<file path="src/rtl/periph_bus.sv">
// Memory-mapped peripheral block: reload timer with interrupt, LED and
// 7-segment registers, and a synchronized switch input.
module periph_bus (
  input  logic        clk,
  input  logic        reset,
  input  logic        rd,
  input  logic        wr,
  input  logic [31:0] addr,
  input  logic [31:0] wdata,
  output logic [31:0] rdata,
  output logic [7:0]  led,
  input  logic [7:0]  switch,
  output logic [11:0] digi,
  output logic        irqout
);

  localparam logic [29:0] A_TH   = 30'h1000_0000;
  localparam logic [29:0] A_TL   = 30'h1000_0001;
  localparam logic [29:0] A_TCON = 30'h1000_0002;
  localparam logic [29:0] A_LED  = 30'h1000_0003;
  localparam logic [29:0] A_SW   = 30'h1000_0004;
  localparam logic [29:0] A_DIGI = 30'h1000_0005;

  logic [31:0] th_q, th_d;
  logic [31:0] tl_q, tl_d;
  logic [2:0]  tcon_q, tcon_d;
  logic [7:0]  led_q, led_d;
  logic [11:0] digi_q, digi_d;
  logic [7:0]  sw1_q, sw2_q;

  logic [29:0] word;
  logic        sel_th, sel_tl, sel_tcon;
  logic        sel_led, sel_sw, sel_digi;
  logic        ovf;
  logic        unused_addr;

  assign word        = addr[31:2];
  assign unused_addr = ^addr[1:0];

  assign sel_th   = (word == A_TH);
  assign sel_tl   = (word == A_TL);
  assign sel_tcon = (word == A_TCON);
  assign sel_led  = (word == A_LED);
  assign sel_sw   = (word == A_SW);
  assign sel_digi = (word == A_DIGI);

  assign ovf = tcon_q[0] && (tl_q == 32'hFFFF_FFFF);

  // CPU writes are applied last so they override timer activity
  always_comb begin
    th_d   = th_q;
    tl_d   = tl_q;
    tcon_d = tcon_q;
    led_d  = led_q;
    digi_d = digi_q;
    if (tcon_q[0]) begin
      tl_d = ovf ? th_q : tl_q + 32'd1;
    end
    if (ovf && tcon_q[1]) begin
      tcon_d[2] = 1'b1;
    end
    if (wr) begin
      if (sel_th)   th_d   = wdata;
      if (sel_tl)   tl_d   = wdata;
      if (sel_tcon) tcon_d = wdata[2:0];
      if (sel_led)  led_d  = wdata[7:0];
      if (sel_digi) digi_d = wdata[11:0];
    end
  end

  always_ff @(posedge clk or negedge reset) begin
    if (!reset) begin
      th_q   <= '0;
      tl_q   <= '0;
      tcon_q <= '0;
      led_q  <= '0;
      digi_q <= '0;
      sw1_q  <= '0;
      sw2_q  <= '0;
    end else begin
      th_q   <= th_d;
      tl_q   <= tl_d;
      tcon_q <= tcon_d;
      led_q  <= led_d;
      digi_q <= digi_d;
      sw1_q  <= switch;
      sw2_q  <= sw1_q;
    end
  end

  always_comb begin
    rdata = '0;
    if (rd) begin
      unique case (1'b1)
        sel_th:   rdata = th_q;
        sel_tl:   rdata = tl_q;
        sel_tcon: rdata = {29'd0, tcon_q};
        sel_led:  rdata = {24'd0, led_q};
        sel_sw:   rdata = {24'd0, sw2_q};
        sel_digi: rdata = {20'd0, digi_q};
        default:  rdata = '0;
      endcase
    end
  end

  assign led    = led_q;
  assign digi   = digi_q;
  assign irqout = tcon_q[2];

endmodule
</file>
<file path="config.mk">
export PLATFORM = ihp-sg13g2
export DESIGN_NAME = periph_bus
export DESIGN_NICKNAME = d
export VERILOG_FILES = /design/src/rtl/periph_bus.sv
export SDC_FILE = /design/constraint.sdc
export NUM_CORES = 1
export LEC_CHECK = 0
export BUFFER_PORTS_ARGS = -buffer_cell sg13g2_buf_2
export CAP_MARGIN = 20
export CORE_ASPECT_RATIO = 0.9
export CORE_UTILIZATION = 46
export DETAILED_ROUTE_END_ITERATION = 10
export PLACE_DENSITY = 0.69
export SETUP_SLACK_MARGIN = 0.1
export SYNTH_ARGS = -nofsm -noshare
export SYNTH_HDL_FRONTEND = slang
export SYNTH_SLANG_ARGS = --single-unit
</file>
<file path="constraint.sdc">
create_clock -name clk -period 2.5 [get_ports clk]
set_input_delay 0.25 -clock clk [delete_from_list [all_inputs] [get_ports clk]]
set_output_delay 0.25 -clock clk [all_outputs]
set_load 0.005 [all_outputs]
</file>
---- Word level (Yosys, flattened, before mapping) ----
Cells that the tools add are included.
word-level totals
  register bits after elaboration ......... 103
  input bits .............................. 76
operators by class
  add/subtract/negate cells ............... 1
  multiplexer cells ....................... 9
  reductions and logical operators ........ 6
  equality and inequality tests ........... 7
operators by type and width
  operator                                                            number
  32-bit case mux with 6 select lines                                 1
  30-bit by 29-bit == test with 1-bit output (second input constant)  6
  32-bit two-way mux                                                  5
  32-bit by 1-bit adder with 32-bit output (second input constant)    1
  32-bit == test (second input constant)                              1
  2-bit AND reduction                                                 4
  3-bit two-way mux                                                   2
  1-bit logical AND                                                   2
  1-bit two-way mux                                                   1

---- Longest topological paths before layout ----
Gate-level depths: netlist of run 1.
  depth after elaboration ................. 6
  depth in mapped cells ................... 9

---- Worst setup path after synthesis of run 1 ----
OpenSTA, ideal clock, no wires.
  path type ............................... input port to output port
  start ................................... input addr[17]
  end ..................................... output rdata[31]
  stages .................................. 7
  path buffers ............................ 2
  data arrival time ....................... 1.109 ns
  slack ................................... 1.141 ns
  cell sequence ........................... nor4_1 nand3b_1 buf_1 nor4_1 buf_2 a22oi_1 nor2b_1
on the way
  longest elaborated chain between the ends .. 3
  elaborated cells between the ends (all ways) .. 8
RTL lines
  what                                                                line  source
  from (decl)                                                         8     input logic [31:0] addr,
  30-bit by 29-bit == test with 1-bit output (tied with other cells)  45    assign sel_digi = (word == A_DIGI);
  32-bit case mux with 6 select lines *                               94    unique case (1'b1)
  32-bit two-way mux *                                                93    if (rd) begin
  to (decl)                                                           10    output logic [31:0] rdata,
Every way passes the cells marked *; elsewhere a longest branch is shown, timed or not.

---- Worst setup path in the final report of run 1 ----
  start ................................... input addr[12]
  end ..................................... output rdata[18]
Same word-level chain as after synthesis.

==> out/results.tsv, run 1 <==
metric	value	unit
CTS tree	done	
Cells after Synth	582	
largest net degree at the start of global routing	17	
Buf/Inv on CP	4	
crit path DAT	1.87	ns
WL per Instance	32.6	um
first-pass GRT wire length	37.0	mm
Critical Path RT	2.25	ns
Lkg Pwr	681	nW
sequential share of the synthesized area	0.480	
cts hold-fix bufs	0	
clock tree buffer depth	2	
Avg Cell Area, Syn	18.1	um^2
starting density of the core	0.473	
Tapcells	0	
grt ovf	0	
synthesis-stage register bit count	103	
number of DRC markers in iteration 0	363	
core area	22200	um^2
IO Pins	129	
Top FF cell, synth	dfrbpq_1	
DIE WIDTH	194	um
1st-pass router iterations	4	
Metal3 Use GR	0.150	
worst vdd ir	5.15	mV
Post-Route Setup TNS	0	ns
Inserted Clock Buffers	17	
Finished Core Util	0.563	
Hold Path Stages	1	
commonest non-fill, non-tap cell in the layout	buf_2	
Hold WS	0.0402	ns
initial antenna violation count	0	
fmax	0.471	GHz
max-fanout violation count	1	
run status	finished with violations	
PostCTS Resize Cnt	0	
area grow syn2layout	19.0	%
Slew headroom	0.816	
clk root buf	buf_8	
Pint	3.21	mW
violated checks	fanout limit	
Simple-Gate Fraction of Synth Area	0.191	
remaining antenna violation count	0	
period utilization	0.849	
WS Path Type	in -> out	
largest family of logic cells by synthesized area	simple AND/OR/NAND/NOR gates	
Total Routing Usage GR	0.0934	
Synth Cell Area	10500	um^2
Max H-tree Level	4	
Max-Cap Viols	0	
multi-input logic area	4830	um^2
placed wire-length estimate	19.1	mm
final max-slew violation count	0	
gpl congestion	0.545	
antenna fix cells	0	
clk sink count	103	
Die Area	34700	um^2
clock network power share	0.388	
delay-heaviest family, CP	simple AND/OR/NAND/NOR gates	
Yosys Warn Count	1	
Flop pwr share	0.574	
crit-path max FO	8	
clock period minus worst slack	2.12	ns
setup bufs post-CTS	0	
Nets	812	
Least-Margin Pin Slew	0.461	ns
Metal4 Use GR	0.00356	
Pwr per Cell Area	302	nW/um^2
Avg Vias per Cell	6.73	
# port buffers	126	
mux cell area share after synthesis	0.135	
switching part of the total power	0.153	
post-synth cell types	33	
Fin. Hold Viols	0	
most frequent cells in the layout	128 x buf_2, 103 x dfrbpq_1, 74 x mux2_1	
Syn Nets	658	
Register Area	5050	um^2
# fillers	1224	
NetSw	577	uW
RSZ-0062 raised after global routing	false	
GR Layer Usage Metal2	0.231	
CP Capture Type	output port	
Most Used Layer, Global Route	Metal2	
Die Span Y	178	um
logic gate share of total power	0.037	
post-synthesis compound-gate area fraction	0.113	
Rows	37	
Reg2Reg Depth	6	
total number of vias	5003	
post-synthesis xor/xnor area fraction	0.0207	
vias in the first global route	5203	
Setup crit start kind	primary input	
slowest stage delay, CP	0.41	ns
Crit-path slowest cell	nand3_1	
WL final	24.2	mm
worst skew pair latency	0.30	ns
Worst path depth	9	
clock-pin transition on the worst setup and hold timing paths	0.03	ns
Cell Chain, Critical Path	buf_2 > nor4_1 > nand3_1 > nor4_1 > buf_1 > buf_1 > a22oi_1 > nor2b_1 > buf_2	
endpoints failing setup	0	
ratio of cells with drive above 1 in the final layout	0.215	
clock skew	0.0115	ns
DRC viols	0	
Hold Crit Class	in -> reg	
-- metrics by stage --
stage	instances	area, um^2	setup slack, ns	total power [mW]
2_1_floorplan	582	10500	1.14	2.24
3_3_place_gp	710	11600	0.430	2.32
3_5_place_dp	710	11600	0.382	2.33
4_1_cts	736	12400	0.375	3.79
5_1_grt	743	12500	0.190	3.87
6_report	743	12500	0.378	3.78
-- path summary, 6_finish.rpt --
check,start,endpoint,slack (ns)
min reg2reg,sw1_q[6]$_DFF_PN0_,sw2_q[6]$_DFF_PN0_,0.19
min in group asynchronous,reset,sw1_q[2]$_DFF_PN0_,0.19
max reg2reg,tl_q[4]$_DFF_PN0_,tl_q[15]$_DFF_PN0_,0.67
max,addr[12],rdata[18],0.38
max in group asynchronous,reset,sw1_q[0]$_DFF_PN0_,1.57
min,switch[0],sw1_q[0]$_DFF_PN0_,0.04
-- registers in the layout (all words and copies together) (netlist names) --
register,flops
sw1_q,8
th_q,32
digi,12
sw2_q,8
led,8
tl_q,32
tcon_q,3
-- cell families after synthesis --
kind of cell / count (synthesis)
multiplexers: 76
flip-flops: 103
AO/OA/AOI/OAI: 114
XOR/XNOR: 15
AND/OR/NAND/NOR: 193
buffers and inverters: 81
-- synth_stat cells, types with 7 or more instances --
library cell | n | share of area
buf_2 | 27 | 0.023
nand4_1 | 22 | 0.023
nand3_1 | 23 | 0.020
buf_1 | 22 | 0.015
xor2_1 | 8 | 0.011
inv_1 | 25 | 0.013
o21ai_1 | 11 | 0.0095
and3_1 | 10 | 0.012
nor2_1 | 15 | 0.010
nor4_1 | 11 | 0.011
dfrbpq_1 | 103 | 0.48
and4_1 | 14 | 0.019
a21oi_1 | 31 | 0.027
nand2_1 | 16 | 0.011
mux2_1 | 74 | 0.13
nor4_2 | 7 | 0.014
xnor2_1 | 7 | 0.0097
a21o_1 | 9 | 0.011
nor2b_1 | 41 | 0.035
a22oi_1 | 61 | 0.063
buf_4 | 7 | 0.0097
and2_1 | 14 | 0.012
-- power by group through the flow --
stage               clock (mW)  sequential (mW)  combinational, mW
detailed placement           0             2.19              0.134
finish                    1.47             2.17              0.142
global placement             0             2.19              0.130
global route              1.55             2.17              0.153
CTS                       1.48             2.17              0.135
floorplan                    0             2.19             0.0456
-- layout make-up --
type | instances | share of cell area
flip-flops and latches | 103 | 0.403
multi-input cells | 398 | 0.386
repair buffers | 191 | 0.136
clock buffers | 17 | 0.0599
inverters | 25 | 0.0109
clock inverters | 9 | 0.00391
-- per-layer routing --
metal	routed length (um)	part of all wire
Metal2	12100	0.50
Metal3	11200	0.46
Metal4	857	0.035
Metal5	0	0
Note: power is estimated with default switching activity, not from simulation.
==> run 2: changes to the inputs <==
Settings changed: PLACE_DENSITY 0.69 to 0.72.
Clock period 2.5 ns to 1.8 ns, I/O delays scaled along.
==> run 2 against run 1 <==
Compared with the run above:
- the flow still finishes with violations (fanout limit)
- largest power group unchanged
- first-iteration DRC count shrank 11%
- register-to-register slack lost 0.43 ns
- highest routed layer is now Metal5
- critical endpoint is now rdata[7]
- worst hold slack gained 0.014 ns
- clock-buffer cell count is the same
- clock power grew 38%
==> out/results.tsv, run 2 (synthesis gave the netlist of run 1 again) <==
metric	value	unit	change
clk sink count	103		unchanged
1st-pass router iterations	5		+1
starting density of the core	0.473		unchanged
remaining antenna violation count	0		unchanged
grt ovf	0		unchanged
Least-Margin Pin Slew	0.412	ns	-0.0492 ns
Setup crit start kind	primary input		
CTS tree	done		
Rows	37		unchanged
CP Capture Type	output port		
area grow syn2layout	21.3	%	
worst skew pair latency	0.30	ns	about the same
clk root buf	buf_8		
worst vdd ir	13.1	mV	+160%
Die Span Y	178	um	unchanged
violated checks	fanout limit		
Fin. Hold Viols	0		unchanged
endpoints failing setup	0		unchanged
crit-path max FO	4		-4
number of DRC markers in iteration 0	323		-11%
total number of vias	5208		+4.1%
WL final	24.6	mm	+1.5%
Avg Vias per Cell	6.78		+0.71%
Total Routing Usage GR	0.0943		+0.000902
core area	22200	um^2	unchanged
DIE WIDTH	194	um	unchanged
fmax	0.637	GHz	
IO Pins	129		unchanged
period utilization	0.873		
max-fanout violation count	1		unchanged
Max-Cap Viols	0		unchanged
Tapcells	0		unchanged
Post-Route Setup TNS	0	ns	unchanged
Hold WS	0.0547	ns	+0.0145 ns
clock skew	0.00364	ns	-0.00783 ns
vias in the first global route	5296		+1.8%
clock-pin transition on the worst setup and hold timing paths	0.03	ns	about the same
clock period minus worst slack	1.57	ns	
# port buffers	126		unchanged
placed wire-length estimate	19.0	mm	-0.23%
clock tree buffer depth	2		unchanged
Pwr per Cell Area	411	nW/um^2	+36%
Hold Crit Class	in -> reg		
crit path DAT	1.39	ns	-0.48 ns
Die Area	34700	um^2	unchanged
commonest non-fill, non-tap cell in the layout	buf_2		
run status	finished with violations		
WL per Instance	32.0	um	-1.8%
antenna fix cells	0		unchanged
Max H-tree Level	4		unchanged
Critical Path RT	1.62	ns	-0.63 ns
Slew headroom	0.836		+0.0196
Lkg Pwr	688	nW	+0.93%
most frequent cells in the layout	140 x buf_2, 103 x dfrbpq_1, 74 x mux2_1		
RSZ-0062 raised after global routing	false		
first-pass GRT wire length	37.4	mm	+1.1%
WS Path Type	in -> out		
final max-slew violation count	0		unchanged
ratio of cells with drive above 1 in the final layout	0.229		+0.0138
DRC viols	0		unchanged
initial antenna violation count	0		unchanged
Inserted Clock Buffers	17		unchanged
largest net degree at the start of global routing	17		unchanged
Nets	837		+3.1%
gpl congestion	0.539		-1.1%
run 2: cell count changes in the layout (fill, tap and decap cells not counted):
cell,delta
buf_2,+12
buf_4,+2
nor4_1,-2
buf_1,+10
nor4_2,+2
dlygate4sd3_1,+1
run 2: final cells by class:
type / count / area (um^2)
clock inverters: 9 / 49.0
flip-flops and latches: 103 / 5050
fillers: 1114 / 9460
inverters: 25 / 136
clock buffers: 17 / 749
repair buffers: 216 / 1930
multi-input cells: 398 / 4850
run 2: worst max-delay path: stages:
cell and delay (ns):
buf_2 0.06, nor4_2 0.17, nand3b_1 0.21, buf_1 0.11
buf_1 0.09, nor4_2 0.17, a22oi_1 0.21, nor2b_1 0.09
buf_2 0.09
run 2: timing repair:
action / 4_1_cts / 5_1_grt
pin swaps: 1 / 2
endpoints found under the setup margin: 9 / 16
hold buffers: 8 / 0
setup buffers: 2 / 11
endpoints found under the hold margin: 8 / 0
resized for setup: 2 / 5
run 2: per-layer routing:
| layer | track usage | vias up | wire length (um) |
|---|---|---|---|
| Metal1 | - | 2570 | - |
| Metal2 | 0.233 | 2442 | 12400 |
| Metal3 | 0.153 | 191 | 11200 |
| Metal4 | 0.00185 | 5 | 952 |
| Metal5 | 0 | - | 44 |
run 2: worst paths after layout:
kind	start	endpoint	slack, ns	depth (start not counted)
min in group asynchronous	reset	led[6]$_DFFE_PN0P_	0.27	2
worst min register to register	sw1_q[4]$_DFF_PN0_	sw2_q[4]$_DFF_PN0_	0.19	0
worst min-delay path	wdata[29]	tl_q[29]$_DFF_PN0_	0.05	3
max in group asynchronous	reset	tl_q[26]$_DFF_PN0_	1.17	3
worst max-delay path	addr[17]	rdata[7]	0.23	9
worst max register to register	tl_q[19]$_DFF_PN0_	tl_q[7]$_DFF_PN0_	0.24	7
run 2: stage by stage:
| stage | cell area (um^2) | setup slack, ns | std cells | util | power, mW |
|---|---|---|---|---|---|
| global route | 12800 | 0.105 | 768 | 0.574 | 5.37 |
| finish | 12800 | 0.229 | 768 | 0.574 | 5.24 |
| floorplan | 10500 | 0.530 | 582 | - | 3.11 |
| detailed placement | 11700 | 0.0689 | 721 | 0.527 | 3.23 |
| global placement | 11700 | 0.104 | 721 | 0.527 | 3.23 |
| CTS | 12700 | 0.112 | 757 | 0.570 | 5.26 |
run 2: power by group:
part           switching, mW  internal, mW
sequential           0.00241          3.02
clock                  0.680          1.34
combinational          0.105        0.0945
==> run 3: changes to the inputs <==
Settings changed: CELL_PAD_IN_SITES_DETAIL_PLACEMENT from default to 0, CELL_PAD_IN_SITES_GLOBAL_PLACEMENT from default to 1, CORE_UTILIZATION 46 to 41, PLACE_DENSITY 0.72 to default, PLACE_DENSITY_LB_ADDON from default to 0.1.
==> run 3 against run 2 <==
Compared with the run above:
- the flow still finishes with violations (fanout limit)
- first-iteration DRC count fell by 7.1%
- cell count rose by 2.2%
- total power rose by 0.50%
- final area rose by 1.5%
- worst hold slack improved by 0.0056 ns
- utilization fell by 5.3 points
- die area rose by 9.8%
- register-to-register slack improved by 0.03 ns
- via count fell by 3.3%
- setup slack got worse by 0.036 ns
==> out/results.tsv, run 3 (synthesis gave the netlist of run 1 again) <==
metric	value	unit	change
starting density of the core	0.424		-0.0499
Flop pwr share	0.573		-0.003
Lkg Pwr	816	nW	+19%
total number of vias	5037		-3.3%
slowest stage delay, CP	0.19	ns	-0.02 ns
worst vdd ir	9.15	mV	-30%
Pwr per Cell Area	407	nW/um^2	-0.95%
DIE WIDTH	204	um	+4.9%
clock-pin transition on the worst setup and hold timing paths	0.03	ns	about the same
worst hold endpoint	tl_q[26]$_DFF_PN0_		
clock network power share	0.389		+0.003
worst hold start	wdata[26]		
Buf/Inv on CP	6		+2
dpl cell area	11900	um^2	+1.3%
pre-CTS setup slack	-0.0428	ns	-0.112 ns
Final Cell Area	13000	um^2	+1.5%
period utilization	0.892		+0.0198
# fillers	1438		+29%
logic gate share of total power	0.038		about the same
multi-input logic area	4860	um^2	+0.22%
crit path DAT	1.43	ns	+0.04 ns
DRC viols	0		unchanged
initial antenna violation count	0		unchanged
Total Routing Usage GR	0.0910		-0.00329
run status	finished with violations		
Die Span Y	187	um	+4.8%
CTS tree	done		
Finished Layout Cells	785		+2.2%
Register Area	5050	um^2	unchanged
placed insts	739		+2.5%
worst skew pair latency	0.31	ns	about the same
Slew headroom	0.830		-0.00555
largest net degree at the start of global routing	17		unchanged
Post-Route Setup TNS	0	ns	unchanged
reg-to-reg slack, setup	0.27	ns	+0.03 ns
gpl congestion	0.512		-5.1%
WL per Instance	32.8	um	+2.4%
clock skew	0.0107	ns	+0.00707 ns
Avg Vias per Cell	6.42		-5.4%
clock tree buffer depth	2		unchanged
Setup crit start kind	primary input		
first-pass GRT wire length	38.7	mm	+3.5%
clk sink count	103		unchanged
Max-Cap Viols	0		unchanged
r2r endpoint	tl_q[6]$_DFF_PN0_		
Cell Chain, Critical Path	buf_2 > nor4_2 > nand3b_1 > buf_4 > buf_1 > buf_1 > nor3_1 > nand3_1 > buf_1 > nor2_1 > buf_2		
Fin. Hold Viols	0		unchanged
commonest non-fill, non-tap cell in the layout	buf_2		
NetSw	812	uW	+3.0%
clk root buf	buf_8		
endpoints failing setup	0		unchanged
reg2reg start	tl_q[8]$_DFF_PN0_		
Final Total Pwr	5.27	mW	+0.50%
# port buffers	126		unchanged
antenna fix cells	0		unchanged
RSZ-0062 raised after global routing	false		
Hold WS	0.0603	ns	+0.00565 ns
WS Path Type	in -> out		
remaining antenna violation count	0		unchanged
placed wire-length estimate	20.4	mm	+7.2%
clock period minus worst slack	1.61	ns	+0.0356 ns
ratio of cells with drive above 1 in the final layout	0.231		+0.00141
switching part of the total power	0.154		+0.00375
Max H-tree Level	4		unchanged
Worst path depth	11		+2
vias in the first global route	5430		+2.5%
IO Pins	129		unchanged
grt ovf	0		unchanged
crit-path max FO	3		-1
Tapcells	0		unchanged
CP most frequent cell	buf_1		
Nets	854		+2.0%
Rows	39		+5.4%
number of DRC markers in iteration 0	300		-7.1%
Least-Margin Pin Slew	0.426	ns	+0.0139 ns
Critical Path RT	1.62	ns	about the same
delay-heaviest family, CP	simple AND/OR/NAND/NOR gates		
Crit-path slowest cell	nor4_2		
fmax	0.623	GHz	-2.2%
Inserted Clock Buffers	17		unchanged
Hold Path Stages	3		unchanged
1st-pass router iterations	4		-1
core area	24800	um^2	+12%
CP Capture Type	output port		
area grow syn2layout	23.1	%	
Hold Crit Class	in -> reg		
most frequent cells in the layout	139 x buf_2, 103 x dfrbpq_1, 76 x buf_1		
Reg2Reg Depth	7		unchanged
Final WS setup	0.194	ns	-0.0356 ns
Finished Core Util	0.521		-0.0530
WL final	25.7	mm	+4.7%
max-fanout violation count	1		unchanged
final max-slew violation count	0		unchanged
violated checks	fanout limit		
Die Area	38100	um^2	+9.8%
Pint	4.46	mW	about the same
==> run 3: cell count changes in the layout (fill, tap and decap cells not counted) <==
cell / before / now
buf_1: 63 / 76
buf_2: 140 / 139
buf_4: 5 / 8
buf_8: 1 / 3
nor4_1: 9 / 8
nor4_2: 9 / 10
==> run 3: worst min-delay path: cells and delay by family <==
| kind | cells | cell delay [ns] |
|---|---|---|
| AND/OR/NAND/NOR | 1 | 0.04 |
| buffers and inverters | 1 | 0.07 |
| AO/OA/AOI/OAI | 1 | 0.04 |
==> run 3: worst max path at each step <==
stage                      start                 end  slack (ns)
6_report                addr[17]            rdata[8]        0.19
5_1_grt                 addr[17]            rdata[8]         0.1
4_1_cts                 addr[17]           rdata[21]        0.10
3_5_place_dp            addr[17]           rdata[21]       -0.04
3_3_place_gp            addr[17]           rdata[22]        0.06
2_1_floorplan  tl_q[4]$_DFF_PN0_  tl_q[31]$_DFF_PN0_        0.53
==> run 3: metal layers <==
metal / vias to the layer above / wire (um) / share of wire / GRT usage
Metal5: - / 0 / 0 / 0
Metal4: 0 / 757 / 0.029 / 0.00241
Metal3: 103 / 12800 / 0.50 / 0.161
Metal2: 2328 / 12100 / 0.47 / 0.206
Metal1: 2606 / - / - / -
==> run 3: power groups by stage <==
stage / Clock [mW] / Sequential (mW) / Combinational, mW
after floorplan: 0 / 3.05 / 0.0634
after global placement: 0 / 3.05 / 0.186
after detailed placement: 0 / 3.05 / 0.189
after CTS: 2.08 / 3.02 / 0.201
after global routing: 2.18 / 3.02 / 0.219
final: 2.05 / 3.02 / 0.200
==> run 3: layout make-up <==
type,count,share of cell area
flip-flops and latches,103,0.390
multi-input cells,398,0.376
repair buffers,233,0.163
clock buffers,17,0.0579
inverters,25,0.0105
clock inverters,9,0.00378
==> run 3: timing repair <==
item | in CTS | in global routing
endpoints found under the setup margin | 15 | 21
pin swaps | 1 | 3
resized for setup | 2 | 7
hold endpoints to repair | 8 | 0
setup buffers | 2 | 10
hold buffers | 8 | 0
